===== src/rtl/reg_spill_if.sv =====
// reg_spill_if: bundles the spill/fill engine's control, register-file and
// memory-bus signals.
//   master modport: the engine (drives busy/done, register-file selects and
//                   write strobes, memory requests).
//   slave modport : the surroundings (control unit, register file, memory).
// Ports:
//   start, mode, baseAddr        operation request from the control unit
//   busy, done                   operation status
//   regA / dataA                 register-file read select / read data
//   progBank, dataBank           bank register values
//   regDest, dataOut, we, hb, lb register-file write port
//   memAddr, memWData, memWe,
//   memReq, memAck, memRData     word-wide memory request bus
interface reg_spill_if #(
  parameter int ADDR_W = 16
) ();
  logic              start;
  logic              mode;
  logic [ADDR_W-1:0] baseAddr;
  logic              busy;
  logic              done;
  logic [2:0]        regA;
  logic [15:0]       dataA;
  logic [7:0]        progBank;
  logic [7:0]        dataBank;
  logic [3:0]        regDest;
  logic [15:0]       dataOut;
  logic              we;
  logic              hb;
  logic              lb;
  logic [ADDR_W-1:0] memAddr;
  logic [15:0]       memWData;
  logic              memWe;
  logic              memReq;
  logic              memAck;
  logic [15:0]       memRData;

  modport master (
    input  start, mode, baseAddr, dataA, progBank, dataBank, memAck, memRData,
    output busy, done, regA, regDest, dataOut, we, hb, lb,
           memAddr, memWData, memWe, memReq
  );

  modport slave (
    output start, mode, baseAddr, dataA, progBank, dataBank, memAck, memRData,
    input  busy, done, regA, regDest, dataOut, we, hb, lb,
           memAddr, memWData, memWe, memReq
  );
endinterface


===== src/rtl/reg_spill.sv =====
// reg_spill: register spill/fill engine.
// A save walks GPR0..7 and then the bank pair, writing each to memory word
// base+idx. A restore reads the same nine words back and writes them into the
// register file (index 8 = {progBank, dataBank} via hb/lb).
// Ports:
//   i_clk    rising-edge clock
//   i_rst_n  asynchronous active-low reset
//   bus      reg_spill_if.master (control, register-file and memory signals)
module reg_spill #(
  parameter int ADDR_W = 16
) (
  input  logic         i_clk,
  input  logic         i_rst_n,
  reg_spill_if.master  bus
);

  typedef enum logic [2:0] {
    S_IDLE,
    S_RD,
    S_REQ,
    S_WR,
    S_DONE
  } state_t;

  localparam logic [3:0] LAST_IDX = 4'd8;

  state_t            r_state;
  state_t            w_state_next;
  logic [3:0]        r_idx;
  logic [3:0]        w_idx_next;
  logic [ADDR_W-1:0] r_base;
  logic [ADDR_W-1:0] w_base_next;
  logic              r_mode;
  logic              w_mode_next;
  logic [15:0]       r_wdata;
  logic [15:0]       w_wdata_next;
  logic [15:0]       r_rdata;
  logic [15:0]       w_rdata_next;
  logic              r_busy;
  logic              w_last;

  assign w_last = (r_idx == LAST_IDX);

  always_ff @(posedge i_clk or negedge i_rst_n) begin
    if (!i_rst_n) begin
      r_state <= S_IDLE;
      r_idx   <= '0;
      r_base  <= '0;
      r_mode  <= 1'b0;
      r_wdata <= '0;
      r_rdata <= '0;
      r_busy  <= 1'b0;
    end else begin
      r_state <= w_state_next;
      r_idx   <= w_idx_next;
      r_base  <= w_base_next;
      r_mode  <= w_mode_next;
      r_wdata <= w_wdata_next;
      r_rdata <= w_rdata_next;
      // busy tracks "not idle next cycle", so it rises after the start edge
      // and falls after the DONE cycle.
      r_busy  <= (w_state_next != S_IDLE);
    end
  end

  always_comb begin
    w_state_next = r_state;
    w_idx_next   = r_idx;
    w_base_next  = r_base;
    w_mode_next  = r_mode;
    w_wdata_next = r_wdata;
    w_rdata_next = r_rdata;
    unique case (r_state)
      S_IDLE: begin
        if (bus.start) begin
          w_mode_next  = bus.mode;
          w_base_next  = bus.baseAddr;
          w_idx_next   = '0;
          w_state_next = bus.mode ? S_REQ : S_RD;
        end
      end
      S_RD: begin
        // Capture the word to save; index 8 is the bank pair, not a GPR.
        w_wdata_next = w_last ? {bus.progBank, bus.dataBank} : bus.dataA;
        w_state_next = S_REQ;
      end
      S_REQ: begin
        if (bus.memAck) begin
          if (r_mode) begin
            w_rdata_next = bus.memRData;
            w_state_next = S_WR;
          end else if (w_last) begin
            w_state_next = S_DONE;
          end else begin
            w_idx_next   = r_idx + 4'd1;
            w_state_next = S_RD;
          end
        end
      end
      S_WR: begin
        if (w_last) begin
          w_state_next = S_DONE;
        end else begin
          w_idx_next   = r_idx + 4'd1;
          w_state_next = S_REQ;
        end
      end
      S_DONE: begin
        w_state_next = S_IDLE;
      end
      default: begin
        w_state_next = S_IDLE;
      end
    endcase
  end

  // Address wraps modulo 2^ADDR_W by construction of the adder width.
  assign bus.memAddr  = r_base + ADDR_W'(r_idx);
  assign bus.memWData = r_wdata;
  assign bus.memReq   = (r_state == S_REQ);
  assign bus.memWe    = (r_state == S_REQ) & ~r_mode;
  assign bus.regA     = r_idx[2:0];
  assign bus.regDest  = r_idx;
  assign bus.dataOut  = r_rdata;
  assign bus.we       = (r_state == S_WR);
  assign bus.hb       = (r_state == S_WR);
  assign bus.lb       = (r_state == S_WR);
  assign bus.done     = (r_state == S_DONE);
  assign bus.busy     = r_busy;

endmodule


===== src/flat_wrapper.sv =====
// flat-port wrapper written by rule: the top's interface ports become plain ports
module reg_spill_flat 
#(
  parameter int ADDR_W = 16
)
  (i_clk, i_rst_n, bus_start, bus_mode, bus_baseAddr, bus_dataA, bus_progBank, bus_dataBank, bus_memAck, bus_memRData, bus_busy, bus_done, bus_regA, bus_regDest, bus_dataOut, bus_we, bus_hb, bus_lb, bus_memAddr, bus_memWData, bus_memWe, bus_memReq);
  reg_spill_if #(.ADDR_W(ADDR_W)) bus_i ();
  input  logic i_clk;
  input  logic i_rst_n;
  input wire logic [$bits(bus_i.start)-1:0] bus_start;
  input wire logic [$bits(bus_i.mode)-1:0] bus_mode;
  input wire logic [$bits(bus_i.baseAddr)-1:0] bus_baseAddr;
  input wire logic [$bits(bus_i.dataA)-1:0] bus_dataA;
  input wire logic [$bits(bus_i.progBank)-1:0] bus_progBank;
  input wire logic [$bits(bus_i.dataBank)-1:0] bus_dataBank;
  input wire logic [$bits(bus_i.memAck)-1:0] bus_memAck;
  input wire logic [$bits(bus_i.memRData)-1:0] bus_memRData;
  output wire logic [$bits(bus_i.busy)-1:0] bus_busy;
  output wire logic [$bits(bus_i.done)-1:0] bus_done;
  output wire logic [$bits(bus_i.regA)-1:0] bus_regA;
  output wire logic [$bits(bus_i.regDest)-1:0] bus_regDest;
  output wire logic [$bits(bus_i.dataOut)-1:0] bus_dataOut;
  output wire logic [$bits(bus_i.we)-1:0] bus_we;
  output wire logic [$bits(bus_i.hb)-1:0] bus_hb;
  output wire logic [$bits(bus_i.lb)-1:0] bus_lb;
  output wire logic [$bits(bus_i.memAddr)-1:0] bus_memAddr;
  output wire logic [$bits(bus_i.memWData)-1:0] bus_memWData;
  output wire logic [$bits(bus_i.memWe)-1:0] bus_memWe;
  output wire logic [$bits(bus_i.memReq)-1:0] bus_memReq;
  assign bus_i.start = bus_start;
  assign bus_i.mode = bus_mode;
  assign bus_i.baseAddr = bus_baseAddr;
  assign bus_i.dataA = bus_dataA;
  assign bus_i.progBank = bus_progBank;
  assign bus_i.dataBank = bus_dataBank;
  assign bus_i.memAck = bus_memAck;
  assign bus_i.memRData = bus_memRData;
  assign bus_busy = bus_i.busy;
  assign bus_done = bus_i.done;
  assign bus_regA = bus_i.regA;
  assign bus_regDest = bus_i.regDest;
  assign bus_dataOut = bus_i.dataOut;
  assign bus_we = bus_i.we;
  assign bus_hb = bus_i.hb;
  assign bus_lb = bus_i.lb;
  assign bus_memAddr = bus_i.memAddr;
  assign bus_memWData = bus_i.memWData;
  assign bus_memWe = bus_i.memWe;
  assign bus_memReq = bus_i.memReq;
  reg_spill #(.ADDR_W(ADDR_W)) u_core (.i_clk(i_clk), .i_rst_n(i_rst_n), .bus(bus_i));
endmodule

===== config.mk =====
export PLATFORM = ihp-sg13g2
export DESIGN_NAME = reg_spill_flat
export DESIGN_NICKNAME = d
export VERILOG_FILES = /design/src/rtl/reg_spill_if.sv /design/src/rtl/reg_spill.sv /design/src/flat_wrapper.sv
export SDC_FILE = /design/constraint.sdc
export NUM_CORES = 1
export LEC_CHECK = 0
export ABC_AREA = 1
export BUFFER_PORTS_ARGS = -buffer_cell sg13g2_buf_2
export CORE_ASPECT_RATIO = 1.25
export CORE_MARGIN = 20
export CORE_UTILIZATION = 50
export DETAILED_ROUTE_END_ITERATION = 12
export PLACE_DENSITY = 0.88
export SYNTH_ARGS = -nofsm -noshare
export SYNTH_HDL_FRONTEND = slang
export SYNTH_SLANG_ARGS = --single-unit

===== constraint.sdc =====
create_clock -name i_clk -period 3.6 [get_ports i_clk]
set_input_delay 0.36 -clock i_clk [delete_from_list [all_inputs] [get_ports i_clk]]
set_output_delay 0.36 -clock i_clk [all_outputs]
set_load 0.005 [all_outputs]

# Word-level counts from Yosys, hierarchy flattened
# Cells that the tools add are included.
dict set report word_totals {
  inputBits 69
  register_bits 57
  out_inout_bits 62
  word_cells 38
}
dict set report classes {
  n_bitwise 2
  eq_ne 8
  n_addsub 2
  n_reduce_logical 6
  mux 13
}
# operator count
set ops {}
lappend ops {{$add 16x4->16} 1}
lappend ops {{$mux 16} 1}
lappend ops {{$mux 4} 4}
lappend ops {{$mux 3} 5}
lappend ops {{$pmux 3 s4} 1}
lappend ops {{$pmux 4 s3} 1}
lappend ops {{$eq 3x2->1 const B} 2}
lappend ops {{$ne 2x2->1 const B} 3}
lappend ops {{$reduce_bool 3->1} 2}
lappend ops {{$add 4x1->4 const B} 1}
lappend ops {{$eq 4x4->1 const B} 1}
lappend ops {{$reduce_and 4->1} 1}
lappend ops {{$eq 3x1->1 const B} 1}
lappend ops {{$eq 3x3->1 const B} 1}
lappend ops {{$logic_not 3->1} 1}
lappend ops {{$reduce_and 3->1} 1}
lappend ops {{$mux 2} 1}
lappend ops {{$reduce_and 2->1} 1}
lappend ops {{$and 1x1->1} 1}
lappend ops {{$not 1->1} 1}

# Depth between registers and ports, before layout
# Gate-level depths: netlist of the first run.
dict set report depth {
  depth_word 6
  depth_mapped 13
  ltp_nobuf 13
}

# Worst setup path before layout of the first run
# Ideal clock, no wire load.
dict set report synth_path {
  path_kind {reg-to-output}
  startpoint {register u_core.r_idx[0], in the netlist u_core.bus.regDest[0]}
  endpoint {output bus_memAddr[15]}
  path_slack_ps 1773
  path_stages_with_launch 14
  arrival_ps 1467
  path_cell_list {dfrbpq_1 nand2_2 o21ai_1 nand2_1 nand2_2 nand2_2 nand2_2 nand4_1 nor3_2 nand4_1 nor2_1 nand3_1 nand2_1 nand2_1}
}
dict set report synth_between {
  elab_chain_cells 1
}
# element line
set synth_rtl {}
lappend synth_rtl {{from (decl)} reg_spill.sv:29} ;# logic [3:0] r_idx;
lappend synth_rtl {{from (signal assigned)} reg_spill.sv:55} ;# r_idx <= w_idx_next;
lappend synth_rtl {{$add 16x4->16} reg_spill.sv:118} ;# assign bus.memAddr = r_base + ADDR_W'(r_idx);
lappend synth_rtl {{to (decl)} flat_wrapper.sv:26} ;# output wire logic [$bits(bus_i.memAddr)-1:0] bus_memAddr;
# Every way passes these cells.

# Worst setup path after layout of the first run
dict set report layout_path {
  startpoint {register u_core.r_idx[0], in the netlist u_core.bus.regDest[0]}
  endpoint {output bus_memAddr[14]}
}
# Same word-level chain as after synthesis.

==> out/metrics.yaml, run 1 <==
run_status:
  outcome: "finished with violations"
  violations: "max-fanout violations"
routing:
  dr.pass1.iters: 5
  routedWlPerCell_microns: 25.59
  vias: 2365
  antenna_left: 0
  routed_via_density: 5.412
  route.final.wire_length_mm: 11.18
  drt_iter0_markers: 89
  drc: 0
yosys:
  yosysTopAreaCell: "dfrbpq_1"
  ys.flop_type: "dfrbpq_1"
  synth.area.top_cells: "dfrbpq_1 57%, mux2_1 9.9%, o21ai_1 9.4%, nor2_1 5.9%, xor2_1 2.6%"
  synthesis.nets: 344
  synth_cell_types: 22
  synth_cells: 275
  synth_warnings: 1
  synth-seq-area-share: 0.5660
  yosysMostFrequentCell: "dfrbpq_1"
  synth_commonest_cells: "57 x dfrbpq_1, 51 x o21ai_1, 40 x nor2_1"
  synth_seq_cells: 57
  syn-cell-area_sq_um: 4933
  yosysTopAreaCellShare: 0.5660
  avgSynthCellArea_sq_um: 17.94
cells_and_area:
  drive_gt1_frac: 0.3501
  seq_area_sq_um: 2792
  fin_util: 0.7061
  multi_input_area_sq_um: 1916
  n_antenna_cell: 0
  fillers: 429
  nets: 501
  area_delta_synth_final_pct: 33.80
hold_path:
  hold_path_class: "primary input to register"
  min_from: "bus_baseAddr[12]"
clock_tree:
  cts-buffers-inserted: 17
  post-cts-setup-buffers: 0
  clk_pin_slew_ps: 30
  insertion_delay_ps: 320
  cts_tree: "built"
  root_buffer: "buf_4"
  htreeDepth: 4
  cts_sinks: 57
  clock_path_buffers: 2
  cts_hold_buf: 0
  cts_resized: 0
worst_setup_path:
  slowest_delay_ps: 280
  worst-path-buf-inv: 1
  crit_slowest_cell: "nand4_1"
  reg2reg_from: "u_core.r_state[1]"
  crit_start: "u_core.bus.regDest[0]"
  arrival_ps: 2170
  crit_chain: "nand2_2, o21ai_1, nand2_1, nand2_2, nand2_2, nand2_2, nand4_1, nor3_2, nand4_1, nor3_2, xor2_1, buf_2"
  end_kind: "output pin"
  crit_required_ps: 3240
  startpoint_type: "register"
  cp_max_fo: 8
  reg2reg_setup_slack_ps: 1930
  critPathMostFrequentCell: "nand2_2"
  path_delay_family: "simple AND/OR/NAND/NOR gates"
  critical_path_class: "register to output pin"
global_route:
  grt_pass1_vias: 2492
  antenna_found_initial: 0
  grt_pass1_wl_mm: 16.71
  grt_util_all_layers: 0.08103
  grt_max_degree: 17
  grt-ovfl-total: 0
sta:
  skew_ps: 2.581
  hold_viol_final: 0
  drv_fanout: 1
  relSlewSlack: 0.8827
  worst_pin_slew_ps: 294.2
  tns_ps: 0
  whs_ps: 216.8
  maxSlewViolCount: 0
  rsz0062_at_grt: "false"
  setup_viol: 0
  min_period_ps: 2533
  fmax_mhz: 394.8
  setup_slack_ps: 1067
  layout_worst_path_cycle_share: 0.7036
power:
  p_per_area_nw_per_um2: 418.2
  p_total_uw: 2761
  leakagePower_uw: 0.2230
  irDropWorstVdd_mv: 2.270
floorplan:
  die_h_microns: 151.1
  initial_core_util: 0.5278
  dieArea_sq_um: 19460
  taps: 0
  core_sq_um: 9348
  die_w_microns: 128.8
  ios: 131
  fp-row-count: 28
placement:
  gp_congestion: 0.6088
  dp_slack_ps: 1403
  dp.final_hpwl_mm: 9.306
  port_buffers: 130
flow_run:
  maxCapViolCount: 0
placed cells by master (no fill, tap or decap), types with 5 or more instances in the layout:
master    count
buf_2       130
dfrbpq_1     57
o21ai_1      51
nor2_1       40
inv_1        27
mux2_1       27
buf_1        24
buf_8        16
a21oi_1      12
nand2_1      10
xor2_1        9
nor2b_1       5
cells by family (layout without fill, tap and decap cells):
group / after synthesis / in the layout / share of synthesized area
compound gates: 66 / 66 / 0.1228
xor+xnor: 13 / 13 / 0.03825
buf+inv: 36 / 198 / 0.04561
flops: 57 / 57 / 0.5660
mux: 27 / 27 / 0.09930
simple gates: 76 / 76 / 0.1280
area by class of cell:
type                    count  share of cell area
repair buffers            154              0.2051
multi-input cells         182              0.2903
flip-flops and latches     57              0.4230
inverters                  20             0.01649
clock buffers              17             0.05937
clock inverters             7            0.005772
final timing paths:
check                                               to  cells after the start
worst max-delay path                   bus_memAddr[14]                     12
max in group asynchronous              u_core.bus.busy                      4
min in group asynchronous        u_core.bus.dataOut[9]                      1
worst min-delay path                 u_core.r_base[12]                      3
worst min register to register  u_core.bus.memWData[2]                      2
worst max register to register   u_core.bus.dataOut[3]                     10
stage by stage:
| stage | cells | instance area, sq um |
|---|---|---|
| 2_1_floorplan | 275 | 4933 |
| 3_3_place_gp | 413 | 6171 |
| 3_5_place_dp | 413 | 6171 |
| 4_1_cts | 437 | 6601 |
| 5_1_grt | 437 | 6601 |
| 6_report | 437 | 6601 |
per-layer routing:
metal | vias to the layer above | routed length (microns) | part of all wire | global-route usage
Metal2 | 1040 | 6174 | 0.55 | 0.2088
Metal1 | 1285 | - | - | -
Metal3 | 40 | 4814 | 0.43 | 0.1250
Metal5 | - | 0 | 0 | 0
Metal4 | 0 | 194 | 0.017 | 0
tightest hold or removal path, cell delays in order:
cell     delay, ps
buf_2           50
nor2_1          30
a21oi_1         40
flip-flops by register name, summed over array words and instances, names as in the netlist:
register / flops
u_core.bus.dataOut: 16
u_core.r_mode: 1
u_core.bus.memWData: 16
u_core.r_base: 16
u_core.bus.regDest: 4
u_core.r_state: 3
u_core.bus.busy: 1
where the power goes:
part           internal, uW  switching [uW]  total [uW]
registers              1270             133        1410
clock network           339             181         521
logic                   436             398         834
Power figures use the tool's default switching activity.
==> run 2, diff against run 1 <==
--- a/config.mk
+++ b/config.mk
@@ -5,13 +5,13 @@
 export SDC_FILE = /design/constraint.sdc
 export NUM_CORES = 1
 export LEC_CHECK = 0
-export ABC_AREA = 1
+export ABC_AREA = 0
 export BUFFER_PORTS_ARGS = -buffer_cell sg13g2_buf_2
 export CORE_ASPECT_RATIO = 1.25
 export CORE_MARGIN = 20
 export CORE_UTILIZATION = 50
 export DETAILED_ROUTE_END_ITERATION = 12
-export PLACE_DENSITY = 0.88
+export PLACE_DENSITY = 0.87
 export SYNTH_ARGS = -nofsm -noshare
 export SYNTH_HDL_FRONTEND = slang
 export SYNTH_SLANG_ARGS = --single-unit
==> constraint.sdc (replaced) <==
create_clock -name i_clk -period 2.4 [get_ports i_clk]
set_input_delay 0.24 -clock i_clk [delete_from_list [all_inputs] [get_ports i_clk]]
set_output_delay 0.24 -clock i_clk [all_outputs]
set_load 0.005 [all_outputs]
==> run 2 against run 1 <==
Effect of this change: the run still ends with max-fanout violations unresolved; clock skew is 1.5 ps higher; sequential power increased by 52%; power grew 53%; global-route usage is 0.19 points lower; worst hold slack worse by 140 ps; clock power is 50% higher; combinational power is 55% higher; critical path depth shrank 4; area after synthesis grew 5.9%.
==> out/metrics.yaml, run 2 <==
sta:
  tns_ps: 0  # unchanged
  rsz0062_at_grt: "false"  # unchanged
  min_period_ps: 1819
  maxSlewViolCount: 0  # unchanged
  setup_slack_ps: 581.0  # was 1067 ps
  worst_pin_slew_ps: 469.5  # was 294.2 ps
  relSlewSlack: 0.8127  # was 0.8827
  skew_ps: 4.061  # was 2.581 ps
  setup_viol: 0  # unchanged
  whs_ps: 75.28  # was 216.8 ps
  drv_fanout: 1  # unchanged
  fmax_mhz: 549.8
  layout_worst_path_cycle_share: 0.7579
  hold_viol_final: 0  # unchanged
placement:
  numPlacedInstances: 381  # was 413
  dp_slack_ps: 938.8  # was 1403 ps
  dp.final_hpwl_mm: 9.345  # was 9.306 mm
  port_buffers: 130  # unchanged
  gp_congestion: 0.5939  # was 0.6088
routing:
  wl_metal4_microns: 196  # was 194 microns
  routedWlPerCell_microns: 27.69  # was 25.59 microns
  antenna_left: 0  # unchanged
  wl_metal3_mm: 4.751  # was 4.814 mm
  drt_iter0_markers: 147  # was 89
  wirelength_metal2_mm: 6.265  # was 6.174 mm
  route.final.wire_length_mm: 11.22  # was 11.18 mm
  dr.pass1.iters: 4  # was 5
  routed_via_density: 5.541  # was 5.412
  drc: 0  # unchanged
  vias: 2244  # was 2365
global_route:
  grt-ovfl-total: 0  # unchanged
  grt_max_degree: 17  # unchanged
  grt_pass1_vias: 2451  # was 2492
  grt_pass1_wl_mm: 17.22  # was 16.71 mm
  grt_util_all_layers: 0.07910  # was 0.08103
  antenna_found_initial: 0  # unchanged
floorplan:
  die_w_microns: 131.4  # was 128.8 microns
  dieArea_sq_um: 20270  # was 19460 sq um
  die_h_microns: 154.3  # was 151.1 microns
  ios: 131  # unchanged
  core_sq_um: 9997  # was 9348 sq um
  initial_core_util: 0.5225  # was 0.5278
  taps: 0  # unchanged
  fp-row-count: 29  # was 28
cells_and_area:
  n_antenna_cell: 0  # unchanged
  final_cell_mix: "131 x buf_2, 61 x mux2_1, 57 x dfrbpq_1, 19 x buf_1, 18 x inv_1"  # was 130 x buf_2, 57 x dfrbpq_1, 51 x o21ai_1, 40 x nor2_1
  seq_area_sq_um: 2792  # unchanged
  nets: 469  # was 501
  drive_gt1_frac: 0.3827  # was 0.3501
  final_common_cell: "buf_2"  # unchanged
  final_cells: 405  # was 437
  area_delta_synth_final_pct: 29.42  # was 33.80%
  multi_input_area_sq_um: 2152  # was 1916 sq um
  fillers: 461  # was 429
clock_tree:
  root_buffer: "buf_4"  # unchanged
  cts_sinks: 57  # unchanged
  clk_pin_slew_ps: 30  # about the same
  cts_hold_buf: 0  # unchanged
  cts-buffers-inserted: 17  # unchanged
  htreeDepth: 4  # unchanged
  insertion_delay_ps: 330  # was 320 ps
  cts_tree: "built"  # unchanged
  clock_path_buffers: 2  # unchanged
  post-cts-setup-buffers: 0  # unchanged
  cts_resized: 0  # unchanged
flow_run:
  maxCapViolCount: 0  # unchanged
worst_setup_path:
  startpoint_type: "register"  # unchanged
  arrival_ps: 1580  # was 2170 ps
  crit_required_ps: 2160  # was 3240 ps
  cp_max_fo: 8  # unchanged
  critical_path_class: "register to output pin"  # unchanged
  end_kind: "output pin"  # unchanged
yosys:
  syn-cell-area_sq_um: 5224  # was 4933 sq um
  synth_commonest_cells: "61 x mux2_1, 57 x dfrbpq_1, 13 x nand2_1"  # was 57 x dfrbpq_1, 51 x o21ai_1, 40 x nor2_1
  synthesis.nets: 315  # was 344
  ys.flop_type: "dfrbpq_1"  # unchanged
  synth_compound_area_frac: 0.03887  # was 0.1228
  yosysMostFrequentCell: "mux2_1"  # was dfrbpq_1
  synth-xor-area-share: 0.05280  # was 0.03825
  synth.area.top_cells: "dfrbpq_1 53%, mux2_1 21%, xor2_1 3.1%, xnor2_1 2.2%, o21ai_1 2.1%"  # was dfrbpq_1 57%, mux2_1 9.9%, o21ai_1 9.4%, nor2_1 5.9%, xor2_1 2.6%
  avgSynthCellArea_sq_um: 21.23  # was 17.94 sq um
  yosysTopAreaCellShare: 0.5346  # was 0.5660
  synth_simple_gate_area_share: 0.1084  # was 0.1280
  synth_comb_area_leader: "multiplexers"  # was simple AND/OR/NAND/NOR gates
  yosysTopAreaCell: "dfrbpq_1"  # unchanged
  synth_cell_types: 31  # was 22
  synth_warnings: 1  # unchanged
  synth_cells: 246  # was 275
  synth-seq-area-share: 0.5346  # was 0.5660
  synth_seq_cells: 57  # unchanged
  muxShareOfSynthArea: 0.2119  # was 0.09930
hold_path:
  hold_path_class: "primary input to register"  # unchanged
run_status:
  outcome: "finished with violations"  # unchanged
  violations: "max-fanout violations"  # unchanged
power:
  leakagePower_uw: 0.2548  # was 0.2230 uW
  irDropWorstVdd_mv: 9.028  # was 2.270 mV
  p_per_area_nw_per_um2: 623.5  # was 418.2 nW/um^2
run 2: changes by cell type after synthesis, sizes merged, moves of 4 or more:
cell / delta
a21oi: -8
inv: -9
xnor2: +4
nor2: -28
nor3: +6
mux2: +34
o21ai: -39
run 2: worst paths after layout:
path                                   startpoint                 endpoint  slack (ps)  cells past startpoint
hold / removal                    bus_baseAddr[6]         u_core.r_base[6]          80                      3
hold reg to reg            u_core.bus.memWData[0]   u_core.bus.memWData[0]         310                      1
setup / recovery            u_core.bus.regDest[2]           bus_memAddr[9]         580                      8
setup reg to reg                u_core.r_state[1]    u_core.bus.dataOut[5]         940                      7
max in group asynchronous                 i_rst_n        u_core.r_base[15]        1550                      4
min in group asynchronous                 i_rst_n  u_core.bus.memWData[15]         150                      1
run 2: cells by family (layout without fill, tap and decap cells):
family	Yosys count	after routing
flops	57	57
buf+inv	26	185
compound gates	21	21
simple gates	62	62
mux	61	61
xor+xnor	19	19
run 2: area by class of cell:
type                            count  share of cell area
Clock buffer                       17             0.05797
Inverter                           11            0.008857
Timing Repair Buffer              150              0.1962
Clock inverter                      7            0.005636
Multi-Input combinational cell    163              0.3183
Sequential cell                    57              0.4130
run 2: metrics by stage:
stage	area, sq um	power, uW	util
2_1_floorplan	5224	2902	-
3_3_place_gp	6330	3415	0.6332
3_5_place_dp	6330	3468	0.6332
4_1_cts	6760	4261	0.6762
5_1_grt	6760	4444	0.6762
6_report	6760	4215	0.6762
run 2: power by group:
group	total [uW]	internal, uW	switching [uW]
logic	1290	751	544
registers	2140	1920	215
clock network	782	509	273
run 2: critical path, cell delays in order (launching register included):
cell,delay (ps)
dfrbpq_1,220
buf_1,140
nand2_1,70
o21ai_1,60
a22oi_1,170
buf_1,190
nor3_1,170
xor2_1,130
buf_2,90
run 2: metal layers:
metal   GRT usage  up-vias  part of all wire
Metal1          -     1207                 -
Metal2     0.2103      987              0.56
Metal3     0.1183       48              0.42
Metal4          0        2             0.017
Metal5          0        -           0.00018
==> run 3, diff against run 2 <==
==> constraint.sdc (replaced) <==
create_clock -name i_clk -period 1.7 [get_ports i_clk]
set_input_delay 0.17 -clock i_clk [delete_from_list [all_inputs] [get_ports i_clk]]
set_output_delay 0.17 -clock i_clk [all_outputs]
set_load 0.005 [all_outputs]
==> run 3 against run 2 <==
Effect of this change: the flow still finishes with violations (max-fanout violations); final cell count increased by 4.0%; routed wire length increased by 1.2%; clock power increased by 42%.
==> out/metrics.yaml, run 3 (synthesized netlist as in run 2, its figures left out) <==
run_status:
  outcome: "finished with violations"  # unchanged
  violations: "max-fanout violations"  # unchanged
clock_tree:
  clk_pin_slew_ps: 30  # about the same
  insertion_delay_ps: 330  # about the same
  root_buffer: "buf_4"  # unchanged
  cts_sinks: 57  # unchanged
  clock_path_buffers: 2  # unchanged
  cts-buffers-inserted: 17  # unchanged
  htreeDepth: 4  # unchanged
  cts_tree: "built"  # unchanged
global_route:
  grt_pass1_wl_mm: 17.00  # was 17.22 mm
  grt-ovfl-total: 0  # unchanged
  grt_max_degree: 17  # unchanged
  grt_pass1_vias: 2513  # was 2451
  grt_util_all_layers: 0.07775  # was 0.07910
  antenna_found_initial: 0  # unchanged
worst_setup_path:
  cp_max_fo: 8  # unchanged
  crit_chain: "a22oi_1, o21ai_1, a22oi_1, buf_4, nor4_2, xnor2_1, buf_2"  # was buf_1, nand2_1, o21ai_1, a22oi_1, buf_1, nor3_1, xor2_1, buf_2
  slowest_delay_ps: 200  # was 220 ps
  critPathMostFrequentCell: "a22oi_1"  # was buf_1
  regToRegEndpoint: "u_core.bus.memWData[9]"  # was u_core.bus.dataOut[5]
  crit_required_ps: 1530  # was 2160 ps
  reg2reg_from: "u_core.bus.regDest[2]"  # was u_core.r_state[1]
  crit_slowest_cell: "dfrbpq_2"  # was dfrbpq_1
  critPathCapture: "bus_memAddr[10]"  # was bus_memAddr[9]
  crit_start: "u_core.r_base[1]"  # was u_core.bus.regDest[2]
  critical_path_class: "register to output pin"  # unchanged
  cp.depth: 7  # was 8
  worst-path-buf-inv: 2  # was 3
  worstRegToRegCells: 6  # was 7
  end_kind: "output pin"  # unchanged
  startpoint_type: "register"  # unchanged
  reg2reg_setup_slack_ps: 350  # was 940 ps
  arrival_ps: 1450  # was 1580 ps
  path_delay_family: "compound AO/OA/AOI/OAI gates"  # was buffers and inverters
routing:
  antenna_left: 0  # unchanged
  dr.pass1.iters: 4  # unchanged
  drt_iter0_markers: 122  # was 147
  wl_metal4_microns: 201  # was 196 microns
  routed_via_density: 5.444  # was 5.541
  wirelength_metal2_mm: 6.429  # was 6.265 mm
  route.final.wire_length_mm: 11.35  # was 11.22 mm
  drc: 0  # unchanged
  top_layer: "Metal4"  # was Metal5
  vias: 2292  # was 2244
  wl_metal3_mm: 4.719  # was 4.751 mm
  routedWlPerCell_microns: 26.96  # was 27.69 microns
sta:
  drv_fanout: 1  # unchanged
  tns_ps: 0  # unchanged
  min_period_ps: 1620
  setup_viol: 0  # unchanged
  relSlewSlack: 0.8897  # was 0.8127
  worst_pin_slew_ps: 276.7  # was 469.5 ps
  fmax_mhz: 617.5
  maxSlewViolCount: 0  # unchanged
  rsz0062_at_grt: "true"  # was false
  setup_slack_ps: 80.44  # was 581.0 ps
  layout_worst_path_cycle_share: 0.9527
  hold_viol_final: 0  # unchanged
  skew_ps: 10.44  # was 4.061 ps
floorplan:
  taps: 0  # unchanged
  initial_core_util: 0.5225  # unchanged
  die_w_microns: 131.4  # unchanged
  fp-row-count: 29  # unchanged
  die_h_microns: 154.3  # unchanged
  ios: 131  # unchanged
  dieArea_sq_um: 20270  # unchanged
  core_sq_um: 9997  # unchanged
cells_and_area:
  seq_area_sq_um: 2800  # was 2792 sq um
  area_delta_synth_final_pct: 33.24  # was 29.42%
  fin_util: 0.6962  # was 0.6762
  drive_gt1_frac: 0.3990  # was 0.3827
  fillers: 455  # was 461
  nets: 485  # was 469
  n_antenna_cell: 0  # unchanged
  final_common_cell: "buf_2"  # unchanged
  final_cell_mix: "131 x buf_2, 61 x mux2_1, 53 x dfrbpq_1, 33 x buf_1, 17 x inv_1"  # was 131 x buf_2, 61 x mux2_1, 57 x dfrbpq_1, 19 x buf_1, 18 x inv_1
  multi_input_area_sq_um: 2210  # was 2152 sq um
placement:
  dp_slack_ps: 284.1  # was 938.8 ps
  port_buffers: 130  # unchanged
  gp_congestion: 0.5992  # was 0.5939
  dp.final_hpwl_mm: 9.167  # was 9.345 mm
hold_path:
  min_from: "bus_baseAddr[10]"  # was bus_baseAddr[6]
  hold_path_class: "primary input to register"  # unchanged
power:
  irDropWorstVdd_mv: 7.870  # was 9.028 mV
  p_per_area_nw_per_um2: 869.4  # was 623.5 nW/um^2
  leakagePower_uw: 0.2437  # was 0.2548 uW
flow_run:
  maxCapViolCount: 0  # unchanged
-- run 3: cell types whose count changed in the layout (fill, tap and decap cells not counted) --
cell | before | now
dfrbpq_2 | 0 | 4
dfrbpq_1 | 57 | 53
inv_1 | 18 | 17
nor3_2 | 0 | 5
nor4_2 | 1 | 3
nor3_1 | 10 | 5
nor4_1 | 2 | 0
inv_2 | 0 | 1
buf_1 | 19 | 33
buf_4 | 1 | 2
dlygate4sd3_1 | 0 | 1
-- run 3: per-stage QoR --
| step | instances | instance area (sq um) | hold slack, ps | power (uW) |
|---|---|---|---|---|
| after floorplan | 246 | 5224 | 265.6 | 4098 |
| after global placement | 387 | 6372 | 308.1 | 4833 |
| after detailed placement | 387 | 6372 | 309.2 | 4910 |
| after CTS | 414 | 6826 | 2.921 | 6047 |
| after global routing | 421 | 6960 | 1.597 | 6386 |
| final | 421 | 6960 | 14.48 | 6051 |
-- run 3: worst min path at each step --
| stage | slack [ps] | end | cells past startpoint |
|---|---|---|---|
| final | 10 | u_core.r_base[10] | 3 |
| after global routing | 2 | u_core.r_base[10] | 3 |
| after CTS | 3 | u_core.r_base[12] | 3 |
| after detailed placement | 310 | u_core.bus.memWData[0] | 1 |
| after global placement | 310 | u_core.bus.memWData[0] | 1 |
| after floorplan | 270 | u_core.bus.busy | 0 |
-- run 3: final cells by class --
cell class / count / area share
Sequential cell: 57 / 0.4022
Clock buffer: 17 / 0.05631
Inverter: 11 / 0.008863
Timing Repair Buffer: 166 / 0.2096
Multi-Input combinational cell: 163 / 0.3175
Clock inverter: 7 / 0.005474
-- run 3: tightest hold or removal path, stage by stage --
cell and delay [ps]:
buf_2 60, nand2_1 30, o21ai_1 40
-- run 3: power by group --
part | internal (uW) | total (uW) | switching [uW]
logic | 1100 | 1920 | 816
clock network | 719 | 1110 | 392
registers | 2720 | 3020 | 300
-- run 3: routing by layer --
layer   vias up  track usage
Metal1     1238            -
Metal2     1004       0.2056
Metal3       50       0.1171
Metal4        0            0
Metal5        -            0
-- run 3: repair_timing --
| item | in CTS | in global routing |
|---|---|---|
| setup buffers | 3 | 6 |
| setup endpoints to repair | 6 | 12 |
| hold buffers | 0 | 1 |
| pin swaps | 1 | 9 |
| gates resized for setup | 1 | 14 |
| endpoints found under the hold margin | 0 | 1 |
